==> src/rtl/chip8_pkg.sv <==
// chip8_pkg
// Shared definitions for the CHIP-8 8XYN sequencer slice:
//   - opcode nibble constants for the 8XYN family
//   - index of the flag register VF
//   - seq_state_t, the sequencer state encoding
//   - is_legal_8xyn(), the legality test applied when an opcode is launched
package chip8_pkg;

  localparam logic [3:0] OP_LD  = 4'h0;
  localparam logic [3:0] OP_OR  = 4'h1;
  localparam logic [3:0] OP_AND = 4'h2;
  localparam logic [3:0] OP_XOR = 4'h3;
  localparam logic [3:0] OP_ADD = 4'h4;
  localparam logic [3:0] OP_SUB = 4'h5;
  localparam logic [3:0] OP_SHR = 4'h6;
  localparam logic [3:0] OP_RSB = 4'h7;
  localparam logic [3:0] OP_SHL = 4'hE;

  localparam logic [3:0] VF_IDX = 4'hF;

  typedef enum logic [2:0] {
    S_IDLE,
    S_READ,
    S_EXEC,
    S_WB_X,
    S_WB_F,
    S_DONE
  } seq_state_t;

  // Legal: top nibble 8 and N in 0..7 or E.
  function automatic logic is_legal_8xyn(input logic [15:0] op);
    return (op[15:12] == 4'h8) && ((op[3] == 1'b0) || (op[3:0] == OP_SHL));
  endfunction

endpackage

==> src/rtl/chip8_vregs.sv <==
// chip8_vregs
// The sixteen 8-bit CHIP-8 V registers.
// Ports:
//   clk, rst_n        clock, asynchronous active-low reset (clears all registers)
//   we, waddr, wdata  single synchronous write port
//   raddr_a, rdata_a  asynchronous read port A
//   raddr_b, rdata_b  asynchronous read port B
module chip8_vregs (
  input  logic       clk,
  input  logic       rst_n,
  input  logic       we,
  input  logic [3:0] waddr,
  input  logic [7:0] wdata,
  input  logic [3:0] raddr_a,
  output logic [7:0] rdata_a,
  input  logic [3:0] raddr_b,
  output logic [7:0] rdata_b
);

  logic [7:0] regs_reg [16];

  always_ff @(posedge clk or negedge rst_n) begin
    if (!rst_n) begin
      for (int i = 0; i < 16; i++) regs_reg[i] <= 8'h00;
    end else if (we) begin
      regs_reg[waddr] <= wdata;
    end
  end

  assign rdata_a = regs_reg[raddr_a];
  assign rdata_b = regs_reg[raddr_b];

endmodule

==> src/rtl/chip8_alu_seq.sv <==
// chip8_alu_seq
// Sequencer for CHIP-8 8XYN register-to-register instructions. Owns the V
// register file, presents latched operands to an external ALU and writes back
// Vx, then VF when the ALU (or the quirk) asks for a flag update.
// Ports:
//   clk, rst_n                   clock, asynchronous active-low reset
//   start, instr                 launch handshake (sampled only in IDLE)
//   busy, done, illegal          status; done/illegal are one-cycle pulses
//   alu_a, alu_b, alu_op         latched operands and N nibble to the ALU
//   alu_out, alu_vf_we, alu_carry  ALU result, VF-write request, flag bit
//   ext_we, ext_waddr, ext_wdata CPU write port, honoured only when idle
//   ext_raddr, ext_rdata         CPU combinational read port
// Build option: CHIP8_VF_RESET_QUIRK_EN makes OR/AND/XOR clear VF.
module chip8_alu_seq
  import chip8_pkg::*;
(
  input  logic        clk,
  input  logic        rst_n,
  input  logic        start,
  input  logic [15:0] instr,
  output logic        busy,
  output logic        done,
  output logic        illegal,
  output logic [7:0]  alu_a,
  output logic [7:0]  alu_b,
  output logic [3:0]  alu_op,
  input  logic [7:0]  alu_out,
  input  logic        alu_vf_we,
  input  logic        alu_carry,
  input  logic        ext_we,
  input  logic [3:0]  ext_waddr,
  input  logic [7:0]  ext_wdata,
  input  logic [3:0]  ext_raddr,
  output logic [7:0]  ext_rdata
);

  seq_state_t state_reg;
  logic [3:0] x_reg, y_reg, op_reg;
  logic [7:0] alu_a_reg, alu_b_reg, res_reg;
  logic       flg_reg, fwe_reg, done_reg, illegal_reg;

  logic       rf_we;
  logic [3:0] rf_waddr;
  logic [7:0] rf_wdata;
  logic [3:0] rf_raddr_b;
  logic [7:0] rdata_x, rdata_b;
  logic       flg_next, fwe_next;

  // Port B serves the CPU read port except during the single READ cycle,
  // where it fetches Vy. The CPU does not use the side port while busy.
  assign rf_raddr_b = (state_reg == S_READ) ? y_reg : ext_raddr;

  chip8_vregs u_vregs (
    .clk     (clk),
    .rst_n   (rst_n),
    .we      (rf_we),
    .waddr   (rf_waddr),
    .wdata   (rf_wdata),
    .raddr_a (x_reg),
    .rdata_a (rdata_x),
    .raddr_b (rf_raddr_b),
    .rdata_b (rdata_b)
  );

  // Write-port mux: write-back owns the port in WB_X/WB_F, the CPU only in IDLE.
  always_comb begin
    rf_we    = 1'b0;
    rf_waddr = ext_waddr;
    rf_wdata = ext_wdata;
    case (state_reg)
      S_IDLE: rf_we = ext_we;
      S_WB_X: begin
        rf_we    = 1'b1;
        rf_waddr = x_reg;
        rf_wdata = res_reg;
      end
      S_WB_F: begin
        rf_we    = 1'b1;
        rf_waddr = VF_IDX;
        rf_wdata = {7'b0, flg_reg};
      end
      default: ;
    endcase
  end

`ifdef CHIP8_VF_RESET_QUIRK_EN
  // COSMAC VIP behaviour: logic ops always clear VF.
  always_comb begin
    fwe_next = alu_vf_we;
    flg_next = alu_carry;
    if (op_reg == OP_OR || op_reg == OP_AND || op_reg == OP_XOR) begin
      fwe_next = 1'b1;
      flg_next = 1'b0;
    end
  end
`else
  always_comb begin
    fwe_next = alu_vf_we;
    flg_next = alu_carry;
  end
`endif

  always_ff @(posedge clk or negedge rst_n) begin
    if (!rst_n) begin
      state_reg   <= S_IDLE;
      x_reg       <= 4'h0;
      y_reg       <= 4'h0;
      op_reg      <= 4'h0;
      alu_a_reg   <= 8'h00;
      alu_b_reg   <= 8'h00;
      res_reg     <= 8'h00;
      flg_reg     <= 1'b0;
      fwe_reg     <= 1'b0;
      done_reg    <= 1'b0;
      illegal_reg <= 1'b0;
    end else begin
      done_reg    <= 1'b0;
      illegal_reg <= 1'b0;
      case (state_reg)
        S_IDLE: begin
          if (start) begin
            x_reg  <= instr[11:8];
            y_reg  <= instr[7:4];
            op_reg <= instr[3:0];
            if (is_legal_8xyn(instr)) begin
              state_reg <= S_READ;
            end else begin
              state_reg   <= S_DONE;
              done_reg    <= 1'b1;
              illegal_reg <= 1'b1;
            end
          end
        end
        S_READ: begin
          alu_a_reg <= rdata_x;
          alu_b_reg <= rdata_b;
          state_reg <= S_EXEC;
        end
        S_EXEC: begin
          res_reg   <= alu_out;
          flg_reg   <= flg_next;
          fwe_reg   <= fwe_next;
          state_reg <= S_WB_X;
        end
        S_WB_X: begin
          if (fwe_reg) begin
            state_reg <= S_WB_F;
          end else begin
            state_reg <= S_DONE;
            done_reg  <= 1'b1;
          end
        end
        S_WB_F: begin
          state_reg <= S_DONE;
          done_reg  <= 1'b1;
        end
        default: state_reg <= S_IDLE;
      endcase
    end
  end

  assign busy      = (state_reg != S_IDLE);
  assign done      = done_reg;
  assign illegal   = illegal_reg;
  assign alu_a     = alu_a_reg;
  assign alu_b     = alu_b_reg;
  assign alu_op    = op_reg;
  assign ext_rdata = rdata_b;

endmodule

==> config.mk <==
export PLATFORM = ihp-sg13g2
export DESIGN_NAME = chip8_alu_seq
export DESIGN_NICKNAME = d
export VERILOG_FILES = /design/src/rtl/chip8_pkg.sv /design/src/rtl/chip8_vregs.sv /design/src/rtl/chip8_alu_seq.sv
export SDC_FILE = /design/constraint.sdc
export NUM_CORES = 1
export LEC_CHECK = 0
export BUFFER_PORTS_ARGS = -buffer_cell sg13g2_buf_4
export CAP_MARGIN = 10
export CORE_AREA = 18 18 162 308
export DETAILED_ROUTE_END_ITERATION = 8
export DIE_AREA = 0 0 180 326
export HOLD_SLACK_MARGIN = 0.05
export PLACE_DENSITY = 0.58
export SYNTH_ARGS = -nofsm -noshare
export SYNTH_HDL_FRONTEND = slang
export SYNTH_HIERARCHICAL = 1
export SYNTH_SLANG_ARGS = --single-unit
==> constraint.sdc <==
create_clock -name clk -period 1.85 [get_ports clk]
set_clock_uncertainty 0.1 [all_clocks]
set_input_delay 0.0925 -clock clk [delete_from_list [all_inputs] [get_ports clk]]
set_output_delay 0.0925 -clock clk [all_outputs]
set_load 0.02 [all_outputs]
==> results of run 1 <==
[cell usage in the layout (no fill, tap or decap), types with 12 or more instances in the layout]
cell type and n:
sg13g2_dlygate4sd3_1 27, sg13g2_nor2_1 12, sg13g2_dfrbpq_1 168, sg13g2_buf_4 87
sg13g2_mux2_1 162, sg13g2_inv_1 21, sg13g2_mux4_1 64, sg13g2_nand2_1 18
sg13g2_buf_2 29, sg13g2_o21ai_1 21, sg13g2_buf_16 54, sg13g2_buf_1 110
sg13g2_a22oi_1 37, sg13g2_buf_8 13
[worst paths after layout]
path | startpoint | slack (ps) | cells past startpoint | to
setup / recovery | state_reg[0] | 2 | 11 | u_vregs/regs_reg[59]
min in group asynchronous | rst_n | 310 | 2 | u_vregs/regs_reg[79]
hold reg to reg | alu_a[2] | 220 | 1 | alu_a[2]
max in group asynchronous | rst_n | 770 | 4 | u_vregs/regs_reg[42]
hold / removal | ext_wdata[6] | 120 | 5 | u_vregs/regs_reg[70]
setup reg to reg | state_reg[0] | 2 | 11 | u_vregs/regs_reg[59]
[per-stage QoR]
step | util | worst slack [ps] | cell area, µm²
after global placement | 0.429 | -76.1 | 17700
after detailed placement | 0.429 | -127 | 17700
after floorplan | - | 52.1 | 16300
after global routing | 0.509 | -112 | 21000
after CTS | 0.500 | -24.6 | 20600
final | 0.509 | 2.14 | 21000
[per-layer routing]
| layer | vias to the layer above | part of all wire | global-route usage |
|---|---|---|---|
| Metal1 | 3098 | - | - |
| Metal2 | 2874 | 0.54 | 0.205 |
| Metal3 | 94 | 0.44 | 0.126 |
| Metal4 | 0 | 0.029 | 0.00251 |
| Metal5 | - | 0 | 0 |
[worst max-delay path, cell delays in order, from the launching register on]
cell and delay, ps:
sg13g2_dfrbpq_2 190, sg13g2_buf_1 70, sg13g2_buf_2 100, sg13g2_nand2_2 50, sg13g2_buf_2 120, sg13g2_a22oi_1 120, sg13g2_nand2_1 190, sg13g2_nand2b_1 180
sg13g2_nor3_2 140, sg13g2_buf_2 130, sg13g2_buf_1 150, sg13g2_mux2_1 190
[area by class of cell]
cell class                      count  area [µm²]
Fill cell                        2136       20200
Sequential cell                   171        8380
Multi-Input combinational cell    377        6960
Timing Repair Buffer              271        3300
Clock buffer                       49        2220
Inverter                           11        65.3
Clock inverter                     11        59.9
[power by group through the flow]
stage               registers [mW]  logic [mW]  clock network (mW)
global route                  8.31        6.95                5.53
detailed placement            8.20        6.02                   0
global placement              8.17        5.99                   0
floorplan                     7.95        4.50                   0
CTS                           8.17        6.26                5.35
finish                        8.16        6.49                5.33
[what timing repair did]
action,in CTS,in global routing
setup buffers,8,19
pin swaps,5,17
gates resized for setup,22,33
hold buffers,27,0
setup endpoints to repair,28,132
endpoints found under the hold margin,27,0
[cell families (layout without fill, tap and decap cells)]
kind of cell | count (synthesis) | count (layout) | share of synthesized area
muxes | 234 | 234 | 0.341
buffers and inverters | 79 | 342 | 0.0606
AOI/OAI and AO/OA | 71 | 71 | 0.0445
and+or+nand+nor | 72 | 72 | 0.0392
DFF | 171 | 171 | 0.515
==> results.sh, run 1 <==
export IMPL_sw_frac_of_total=0.248
export IMPL_routed_wl_mm=35.2
export IMPL_clock_latency_ps=290
export IMPL_maximum_number_of_pins_on_one_net_before_global_route_repair=17
export IMPL_max_ffs_per_register=128
export IMPL_htree_num_levels=5
export IMPL_floorplan_rows=76
export IMPL_vias_per_cell=6.82
export IMPL_run_status="finished with violations"
export IMPL_drv_fanout=1
export IMPL_synth_area_per_cell_um2=25.9
export IMPL_antenna_found_initial=0
export IMPL_yosysWarningCount=4
export IMPL_vias_in_the_first_global_route=6653
export IMPL_globalRoute_totalOverflow=0
export IMPL_vdd_drop_max_v=0.0176
export IMPL_synth_top_cells_by_area="sg13g2_dfrbpq_1, sg13g2_mux2_1, sg13g2_mux4_1, sg13g2_a22oi_1, sg13g2_buf_8"
export IMPL_detail_route_antenna_nets=0
export IMPL_timing_hold_ws_ps=120
export IMPL_hold_path_class="primary input to register"
export IMPL_cts_clk_slew_worst_paths_ps=20
export IMPL_post_place_cells=777
export IMPL_drt_first_pass_iters=4
export IMPL_finalWorstPathRequiredPeriod_ps=1850
export IMPL_final_hold_violation_count=0
export IMPL_clock_sinks=171
export IMPL_cap_viol_max_count=0
export IMPL_intPower_mw=15.0
export IMPL_n_antenna_cell=0
export IMPL_syn_cell_area_um2=16300
export IMPL_drt_initial_drc_count=291
export IMPL_die_width_um=180
export IMPL_report_final_setup_viol=0
export IMPL_area_fraction_of_the_dominant_cell_type_after_synthesis=0.515
export IMPL_netlist_top_cell_by_area="sg13g2_dfrbpq_1"
export IMPL_min_period_over_period=0.999
export IMPL_synth_seq_area_share=0.515
export IMPL_final_instance_count_excl_fill=890
export IMPL_yosys_most_used_dff="sg13g2_dfrbpq_1"
export IMPL_synth_fp_nets=673
export IMPL_critical_path_class="register to register"
export IMPL_vias=6066
export IMPL_port_buffers=76
export IMPL_final_tns_setup_ps=0
export IMPL_power_density_nw_per_um2=952
export IMPL_die_height_um=326
export IMPL_share_seq_of_total_power=0.408
export IMPL_floorplan_tapcells=0
export IMPL_clock_power_share=0.267
export IMPL_io_pin_count=77
export IMPL_synth_ff_latch_count=171
export IMPL_yosys_top_cells_count="sg13g2_dfrbpq_1, sg13g2_mux2_1, sg13g2_mux4_1"
export IMPL_worstPathArrival_ps=1920
export IMPL_total_power_mw=20.0
export IMPL_finalNetCount=927
export IMPL_cp_required_ps=1920
export IMPL_gpl_final_weighted_congestion=0.500
export IMPL_highest_clock_rate_mhz=541
export IMPL_violations="fanout limit"
export IMPL_initial_utilization=0.394
export IMPL_grt_usage=0.0808
export IMPL_net_switching_power_mw=4.95
export IMPL_floorplan_core_area_um2=41200
export IMPL_drive_gt1_frac=0.243
export IMPL_cts_root_buffer="sg13g2_buf_16"
export IMPL_clock_tree_from_tritoncts="done"
export IMPL_critPathLaunchType="register"
export IMPL_grt_first_pass_wirelength_mm=51.9
export IMPL_p_leak_nw=1470
export IMPL_ctsLongestPathBuffers=3
export IMPL_timing_final_max_slew_violations=0
export IMPL_worst_pin_slew_ps=479
export IMPL_detail_route_wirelength_metal2_mm=18.8
export IMPL_cts_made_buffers=49
export IMPL_distinct_cell_type_count_of_the_synthesized_netlist=29
export IMPL_wl_per_cell_um=39.6
export IMPL_hpwlAfterDp_mm=25.7
export IMPL_timing_slew_headroom=0.809
export IMPL_die_area_um2=58700
export IMPL_detailroute_wirelength_metal4_mm=1.03
export IMPL_grt_setup_unrepaired="true"
export IMPL_combPwrFrac=0.325
export IMPL_drc=0
export IMPL_dr_wl_metal3_mm=15.3
export IMPL_synthesis_instances=627
export IMPL_syn_to_final_growth_pct=29.1
export IMPL_timing_critical_path_to_type="register"
export IMPL_most_common_cell_in_the_synthesized_netlist="sg13g2_dfrbpq_1"
export IMPL_cp_max_fo=7
Power figures use the tool's default switching activity.
==> run 2, diff against run 1 <==
Settings changed: CORE_AREA 18 18 162 308 to 18 18 147 278, DIE_AREA 0 0 180 326 to 0 0 165 296, PLACE_DENSITY 0.58 to 0.69.
==> results.sh, run 2 (same netlist as run 1, synthesis figures left out) <==
export IMPL_gpl_final_weighted_congestion=0.560
export IMPL_timing_hold_ws_ps=91.0
export IMPL_violations="fanout limit, setup timing"
export IMPL_syn_to_final_growth_pct=23.4
export IMPL_drt_first_pass_iters=5
export IMPL_die_width_um=165
export IMPL_ctsLongestPathBuffers=3
export IMPL_globalRoute_totalOverflow=0
export IMPL_intPower_mw=13.7
export IMPL_timing_slew_headroom=0.788
export IMPL_power_density_nw_per_um2=918
export IMPL_port_buffers=76
export IMPL_cp_endpoint="ext_rdata[3]"
export IMPL_drt_initial_drc_count=460
export IMPL_cap_viol_max_count=0
export IMPL_worstSetupPathDepth=9
export IMPL_critPathLaunchType="register"
export IMPL_wl_per_cell_um=39.3
export IMPL_highest_clock_rate_mhz=532
export IMPL_clock_latency_ps=380
export IMPL_vdd_drop_max_v=0.0203
export IMPL_worstPathArrival_ps=1690
export IMPL_worst_r2r_path_depth=9
export IMPL_io_pin_count=77
export IMPL_cts_root_buffer="sg13g2_buf_8"
export IMPL_worstPathCellList="inv_2, nor3_2, mux2_2, buf_8, buf_16, mux4_1, a22oi_1, nand2_2, buf_4"
export IMPL_combPwrFrac=0.346
export IMPL_kind_of_cell_adding_the_most_delay_to_the_critical_path="multiplexers"
export IMPL_floorplan_rows=68
export IMPL_drive_gt1_frac=0.245
export IMPL_vias_in_the_first_global_route=6502
export IMPL_num_fill_cells=1532
export IMPL_clock_tree_from_tritoncts="done"
export IMPL_floorplan_core_area_um2=33100
export IMPL_final_hold_violation_count=0
export IMPL_floorplan_tapcells=0
export IMPL_multi_input_combinational_cell_area_um2=6950
export IMPL_cp_required_ps=1660
export IMPL_hold_path_cell_count=4
export IMPL_finalNetCount=904
export IMPL_layout_common_cells="sg13g2_dfrbpq_1, sg13g2_mux2_1, sg13g2_buf_4"
export IMPL_n_antenna_cell=0
export IMPL_vias_per_cell=7.25
export IMPL_die_height_um=296
export IMPL_vias=6285
export IMPL_setup_worst_path_start="state_reg[0]"
export IMPL_final_tns_setup_ps=-145
export IMPL_htree_num_levels=5
export IMPL_cp_slowest_stage_delay_ps=290
export IMPL_finalWorstPathRequiredPeriod_ps=1880
export IMPL_detail_route_antenna_nets=0
export IMPL_sw_frac_of_total=0.256
export IMPL_worst_pin_slew_ps=532
export IMPL_run_status="finished with violations"
export IMPL_share_seq_of_total_power=0.446
export IMPL_die_area_um2=48800
export IMPL_net_switching_power_mw=4.71
export IMPL_clock_sinks=171
export IMPL_reg2reg_setup_slack_ps=50
export IMPL_layout_commonest_cell="sg13g2_dfrbpq_1"
export IMPL_critical_path_class="register to output pin"
export IMPL_routed_wl_mm=34.0
export IMPL_cp_slowest_cell="sg13g2_mux2_2"
export IMPL_hold_path_class="primary input to register"
export IMPL_max_ffs_per_register=128
export IMPL_initial_utilization=0.492
export IMPL_setup_ws_ps=-29.0
export IMPL_grt_usage=0.0940
export IMPL_critical_path_n_buffers_inverters=4
export IMPL_ff_latch_area_um2=8380
export IMPL_post_place_cells=751
export IMPL_cp_max_fo=7
export IMPL_grt_first_pass_wirelength_mm=50.6
export IMPL_fin_util=0.607
export IMPL_maximum_number_of_pins_on_one_net_before_global_route_repair=17
export IMPL_cts_made_buffers=49
export IMPL_r2r_end="u_vregs/regs_reg[71]"
export IMPL_drc=0
export IMPL_timing_critical_path_to_type="output pin"
export IMPL_min_period_over_period=1.02
export IMPL_regToRegStartpoint="state_reg[0]"
export IMPL_drv_fanout=1
export IMPL_final_instance_count_excl_fill=867
export IMPL_timing_final_max_slew_violations=0
export IMPL_hpwlAfterDp_mm=25.4
export IMPL_report_final_setup_viol=7
export IMPL_grt_setup_unrepaired="true"
export IMPL_p_leak_nw=1000
export IMPL_cts_clk_slew_worst_paths_ps=30
export IMPL_antenna_found_initial=0
export IMPL_clock_power_share=0.207
run 2: changes by cell type in the layout (fill, tap and decap cells not counted), moves of 2 or more:
cell	previous run	this run
sg13g2_buf_2	29	24
sg13g2_buf_4	87	90
sg13g2_buf_8	13	47
sg13g2_mux2_2	8	10
sg13g2_mux2_1	162	160
sg13g2_buf_1	110	84
sg13g2_dlygate4sd3_1	27	34
sg13g2_buf_16	54	18
run 2: tightest hold or removal path, cell delays in order:
cell,delay (ps)
sg13g2_buf_4,60
sg13g2_inv_1,50
sg13g2_a21oi_1,180
sg13g2_mux2_1,150
run 2: power by group through the flow:
stage / Sequential, mW / Clock (mW) / Combinational [mW]
after global placement: 8.16 / 0 / 5.75
final: 8.22 / 3.82 / 6.38
after floorplan: 7.95 / 0 / 4.50
after detailed placement: 8.25 / 0 / 5.89
after CTS: 8.21 / 3.84 / 6.19
after global routing: 8.36 / 4.02 / 6.77
run 2: per-layer routing:
| layer | part of all wire | track usage | wire length [µm] | vias up |
|---|---|---|---|---|
| Metal2 | 0.57 | 0.252 | 19300 | 3045 |
| Metal3 | 0.38 | 0.127 | 13100 | 211 |
| Metal4 | 0.048 | 0.00883 | 1640 | 0 |
| Metal5 | 0 | 0 | 0 | - |
| Metal1 | - | - | - | 3029 |
run 2: worst min-delay path by stage:
stage                 start                    end  slack (ps)
2_1_floorplan         rst_n               alu_a[0]          90
3_3_place_gp     alu_out[6]             res_reg[6]         190
3_5_place_dp     alu_out[7]             res_reg[7]         190
4_1_cts        ext_wdata[1]  u_vregs/regs_reg[105]          70
5_1_grt        ext_wdata[1]  u_vregs/regs_reg[105]         120
6_report       ext_wdata[1]  u_vregs/regs_reg[105]          90
run 2: stage by stage:
stage	worst slack [ps]	power, mW	area (µm²)
after global placement	137	13.9	17500
after floorplan	52.1	12.4	16300
after detailed placement	80.5	14.1	17500
after CTS	-59.3	18.2	19800
final	-29.0	18.4	20100
after global routing	-102	19.2	20100
run 2: final cells by class:
class	instances	area share
Sequential cell	171	0.418
Clock inverter	11	0.00298
Inverter	11	0.00307
Multi-Input combinational cell	377	0.346
Clock buffer	49	0.0749
Timing Repair Buffer	248	0.155
run 2: repair_timing:
item,in CTS,in global routing
setup buffers,10,13
gates cloned,0,0
gates resized for setup,20,20
hold buffers,34,0
endpoints found under the setup margin,8,93
pin swaps,4,15
hold endpoints to repair,45,0
==> run 3, diff against run 2 <==
Settings changed: ABC_AREA set to 1, CORE_AREA 18 18 147 278 to 18 18 153 290, DIE_AREA 0 0 165 296 to 0 0 171 308.
==> results.sh, run 3 <==
export IMPL_antenna_found_initial=0
export IMPL_synthesis_instances=1291
export IMPL_floorplan_rows=71
export IMPL_grt_first_pass_wirelength_mm=68.5
export IMPL_worst_pin_slew_ps=322
export IMPL_report_final_setup_viol=10
export IMPL_vias_per_cell=6.37
export IMPL_detail_route_wirelength_metal2_mm=24.5
export IMPL_sw_frac_of_total=0.326
export IMPL_highest_clock_rate_mhz=516
export IMPL_detailroute_wirelength_metal4_mm=6.13
export IMPL_area_fraction_of_the_dominant_cell_type_after_synthesis=0.468
export IMPL_synth_seq_area_share=0.468
export IMPL_synth_top_cells_by_area="sg13g2_dfrbpq_1, sg13g2_nand2_1, sg13g2_nand3_1, sg13g2_o21ai_1, sg13g2_inv_1"
export IMPL_timing_final_max_slew_violations=0
export IMPL_grt_setup_unrepaired="true"
export IMPL_distinct_cell_type_count_of_the_synthesized_netlist=23
export IMPL_critPathLaunchType="register"
export IMPL_syn_cell_area_um2=17900
export IMPL_hold_path_class="primary input to register"
export IMPL_cap_viol_max_count=0
export IMPL_drv_fanout=1
export IMPL_fin_util=0.625
export IMPL_yosys_top_cells_count="sg13g2_nand2_1, sg13g2_nand3_1, sg13g2_dfrbpq_1"
export IMPL_post_place_cells=1457
export IMPL_cts_root_buffer="sg13g2_buf_8"
export IMPL_final_tns_setup_ps=-507
export IMPL_max_ffs_per_register=128
export IMPL_synth_ff_latch_count=171
export IMPL_layout_common_cells="sg13g2_nand2_1, sg13g2_nand3_1, sg13g2_dfrbpq_1"
export IMPL_htree_num_levels=5
export IMPL_io_pin_count=77
export IMPL_pre_cts_ws_ps=48.1
export IMPL_n_antenna_cell=0
export IMPL_timing_critical_path_to_type="register"
export IMPL_cp_required_ps=2010
export IMPL_intPower_mw=13.0
export IMPL_cts_clk_slew_worst_paths_ps=30
export IMPL_vias=10200
export IMPL_finalWorstPathRequiredPeriod_ps=1940
export IMPL_final_hold_violation_count=0
export IMPL_net_switching_power_mw=6.32
export IMPL_globalRoute_totalOverflow=0
export IMPL_drt_initial_drc_count=960
export IMPL_setup_ws_ps=-86.4
export IMPL_synth_fp_nets=1337
export IMPL_clock_sinks=171
export IMPL_finalNetCount=1637
export IMPL_floorplan_core_area_um2=36100
export IMPL_gpl_final_weighted_congestion=0.553
export IMPL_die_width_um=171
export IMPL_final_instance_count_excl_fill=1600
export IMPL_port_buffers=76
export IMPL_timing_slew_headroom=0.872
export IMPL_vias_in_the_first_global_route=9291
export IMPL_initial_utilization=0.496
export IMPL_power_density_nw_per_um2=859
export IMPL_synth_area_per_cell_um2=13.9
export IMPL_vdd_drop_max_v=0.0526
export IMPL_critical_path_class="register to register"
export IMPL_reg2reg_setup_slack_ps=-90
export IMPL_worstPathArrival_ps=2100
export IMPL_floorplan_tapcells=0
export IMPL_routed_wl_mm=46.5
export IMPL_wl_per_cell_um=29.1
export IMPL_grt_usage=0.120
export IMPL_drive_gt1_frac=0.174
export IMPL_combPwrFrac=0.387
export IMPL_hpwlAfterDp_mm=36.3
export IMPL_dpl_cell_area_um2=19500
export IMPL_drc=0
export IMPL_netlist_top_cell_by_area="sg13g2_dfrbpq_1"
export IMPL_drt_first_pass_iters=5
export IMPL_cp_max_fo=7
export IMPL_clock_power_share=0.196
export IMPL_run_status="finished with violations"
export IMPL_yosysWarningCount=4
export IMPL_maximum_number_of_pins_on_one_net_before_global_route_repair=17
export IMPL_finalInstanceArea_um2=22600
export IMPL_layout_commonest_cell="sg13g2_nand2_1"
export IMPL_share_seq_of_total_power=0.417
export IMPL_die_height_um=308
export IMPL_violations="fanout limit, setup timing"
export IMPL_ctsLongestPathBuffers=3
export IMPL_clock_tree_from_tritoncts="done"
export IMPL_total_power_mw=19.4
export IMPL_cts_made_buffers=49
export IMPL_timing_hold_ws_ps=59.6
export IMPL_yosys_most_used_dff="sg13g2_dfrbpq_1"
export IMPL_most_common_cell_in_the_synthesized_netlist="sg13g2_nand2_1"
export IMPL_syn_to_final_growth_pct=26.1
export IMPL_die_area_um2=52700
export IMPL_min_period_over_period=1.05
export IMPL_detail_route_antenna_nets=0
export IMPL_p_leak_nw=1010
export IMPL_dr_wl_metal3_mm=15.8
export IMPL_clock_latency_ps=380
## run 3: cell types whose count changed in the layout (fill, tap and decap cells not counted), sizes merged, moves of 5 or more
cell / previous run / this run
nand2: 27 / 422
nand3: 1 / 189
mux2: 170 / 22
o21ai: 21 / 146
inv: 22 / 142
buf: 263 / 339
mux4: 64 / 0
nor2: 14 / 51
a22oi: 37 / 1
a21oi: 10 / 36
nand2b: 7 / 32
dlygate4sd3: 34 / 41
nor3: 8 / 3
## run 3: cell families after synthesis
group                  synth area share
DFF                               0.468
muxes                            0.0223
and+or+nand+nor                   0.315
AOI/OAI and AO/OA                0.0936
buffers and inverters             0.100
## run 3: path summary, 6_finish.rpt
check | startpoint | endpoint | cells past startpoint
setup / recovery | state_reg[0] | alu_b[1] | 19
hold / removal | ext_wdata[1] | u_vregs/regs_reg[25] | 5
setup reg to reg | state_reg[0] | alu_b[1] | 19
hold reg to reg | u_vregs/regs_reg[117] | u_vregs/regs_reg[117] | 2
max in group asynchronous | rst_n | u_vregs/regs_reg[68] | 5
min in group asynchronous | rst_n | u_vregs/regs_reg[60] | 3
## run 3: what timing repair did
| item | in CTS | in global routing |
|---|---|---|
| endpoints found under the setup margin | 8 | 120 |
| setup buffers | 31 | 17 |
| resized for setup | 59 | 39 |
| hold buffers | 41 | 0 |
| cloned | 0 | 0 |
| endpoints found under the hold margin | 47 | 0 |
| pin swaps | 23 | 20 |
## run 3: per-layer routing
| layer | global-route usage | share of wire |
|---|---|---|
| Metal2 | 0.347 | 0.53 |
| Metal3 | 0.141 | 0.34 |
| Metal4 | 0.0162 | 0.13 |
| Metal5 | 0 | 0.00026 |
## run 3: power groups by stage
stage / clock (mW) / sequential [mW] / combinational, mW
floorplan: 0 / 7.80 / 4.25
global placement: 0 / 8.10 / 6.37
detailed placement: 0 / 8.12 / 6.47
CTS: 3.83 / 8.09 / 7.23
global route: 4.01 / 8.21 / 8.19
finish: 3.80 / 8.08 / 7.49
## run 3: critical path: stages (launching register included)
cell and delay (ps):
sg13g2_dfrbpq_2 180, sg13g2_inv_2 30, sg13g2_nor2_2 60, sg13g2_nand2_2 110, sg13g2_mux2_2 230, sg13g2_inv_4 70, sg13g2_buf_16 90, sg13g2_buf_4 70
sg13g2_nand2_1 30, sg13g2_nand3_1 90, sg13g2_nand3_1 70, sg13g2_nand2_1 60, sg13g2_nand2_1 60, sg13g2_nand2_2 80, sg13g2_buf_1 90, sg13g2_buf_1 70
sg13g2_buf_1 70, sg13g2_buf_1 60, sg13g2_buf_1 70, sg13g2_mux2_1 110
## run 3: layout make-up
cell class	instances	area [µm²]
Clock buffer	49	1500
Clock inverter	11	59.9
Fill cell	1884	13500
Inverter	131	764
Multi-Input combinational cell	907	7800
Sequential cell	171	8380
Timing Repair Buffer	331	4050
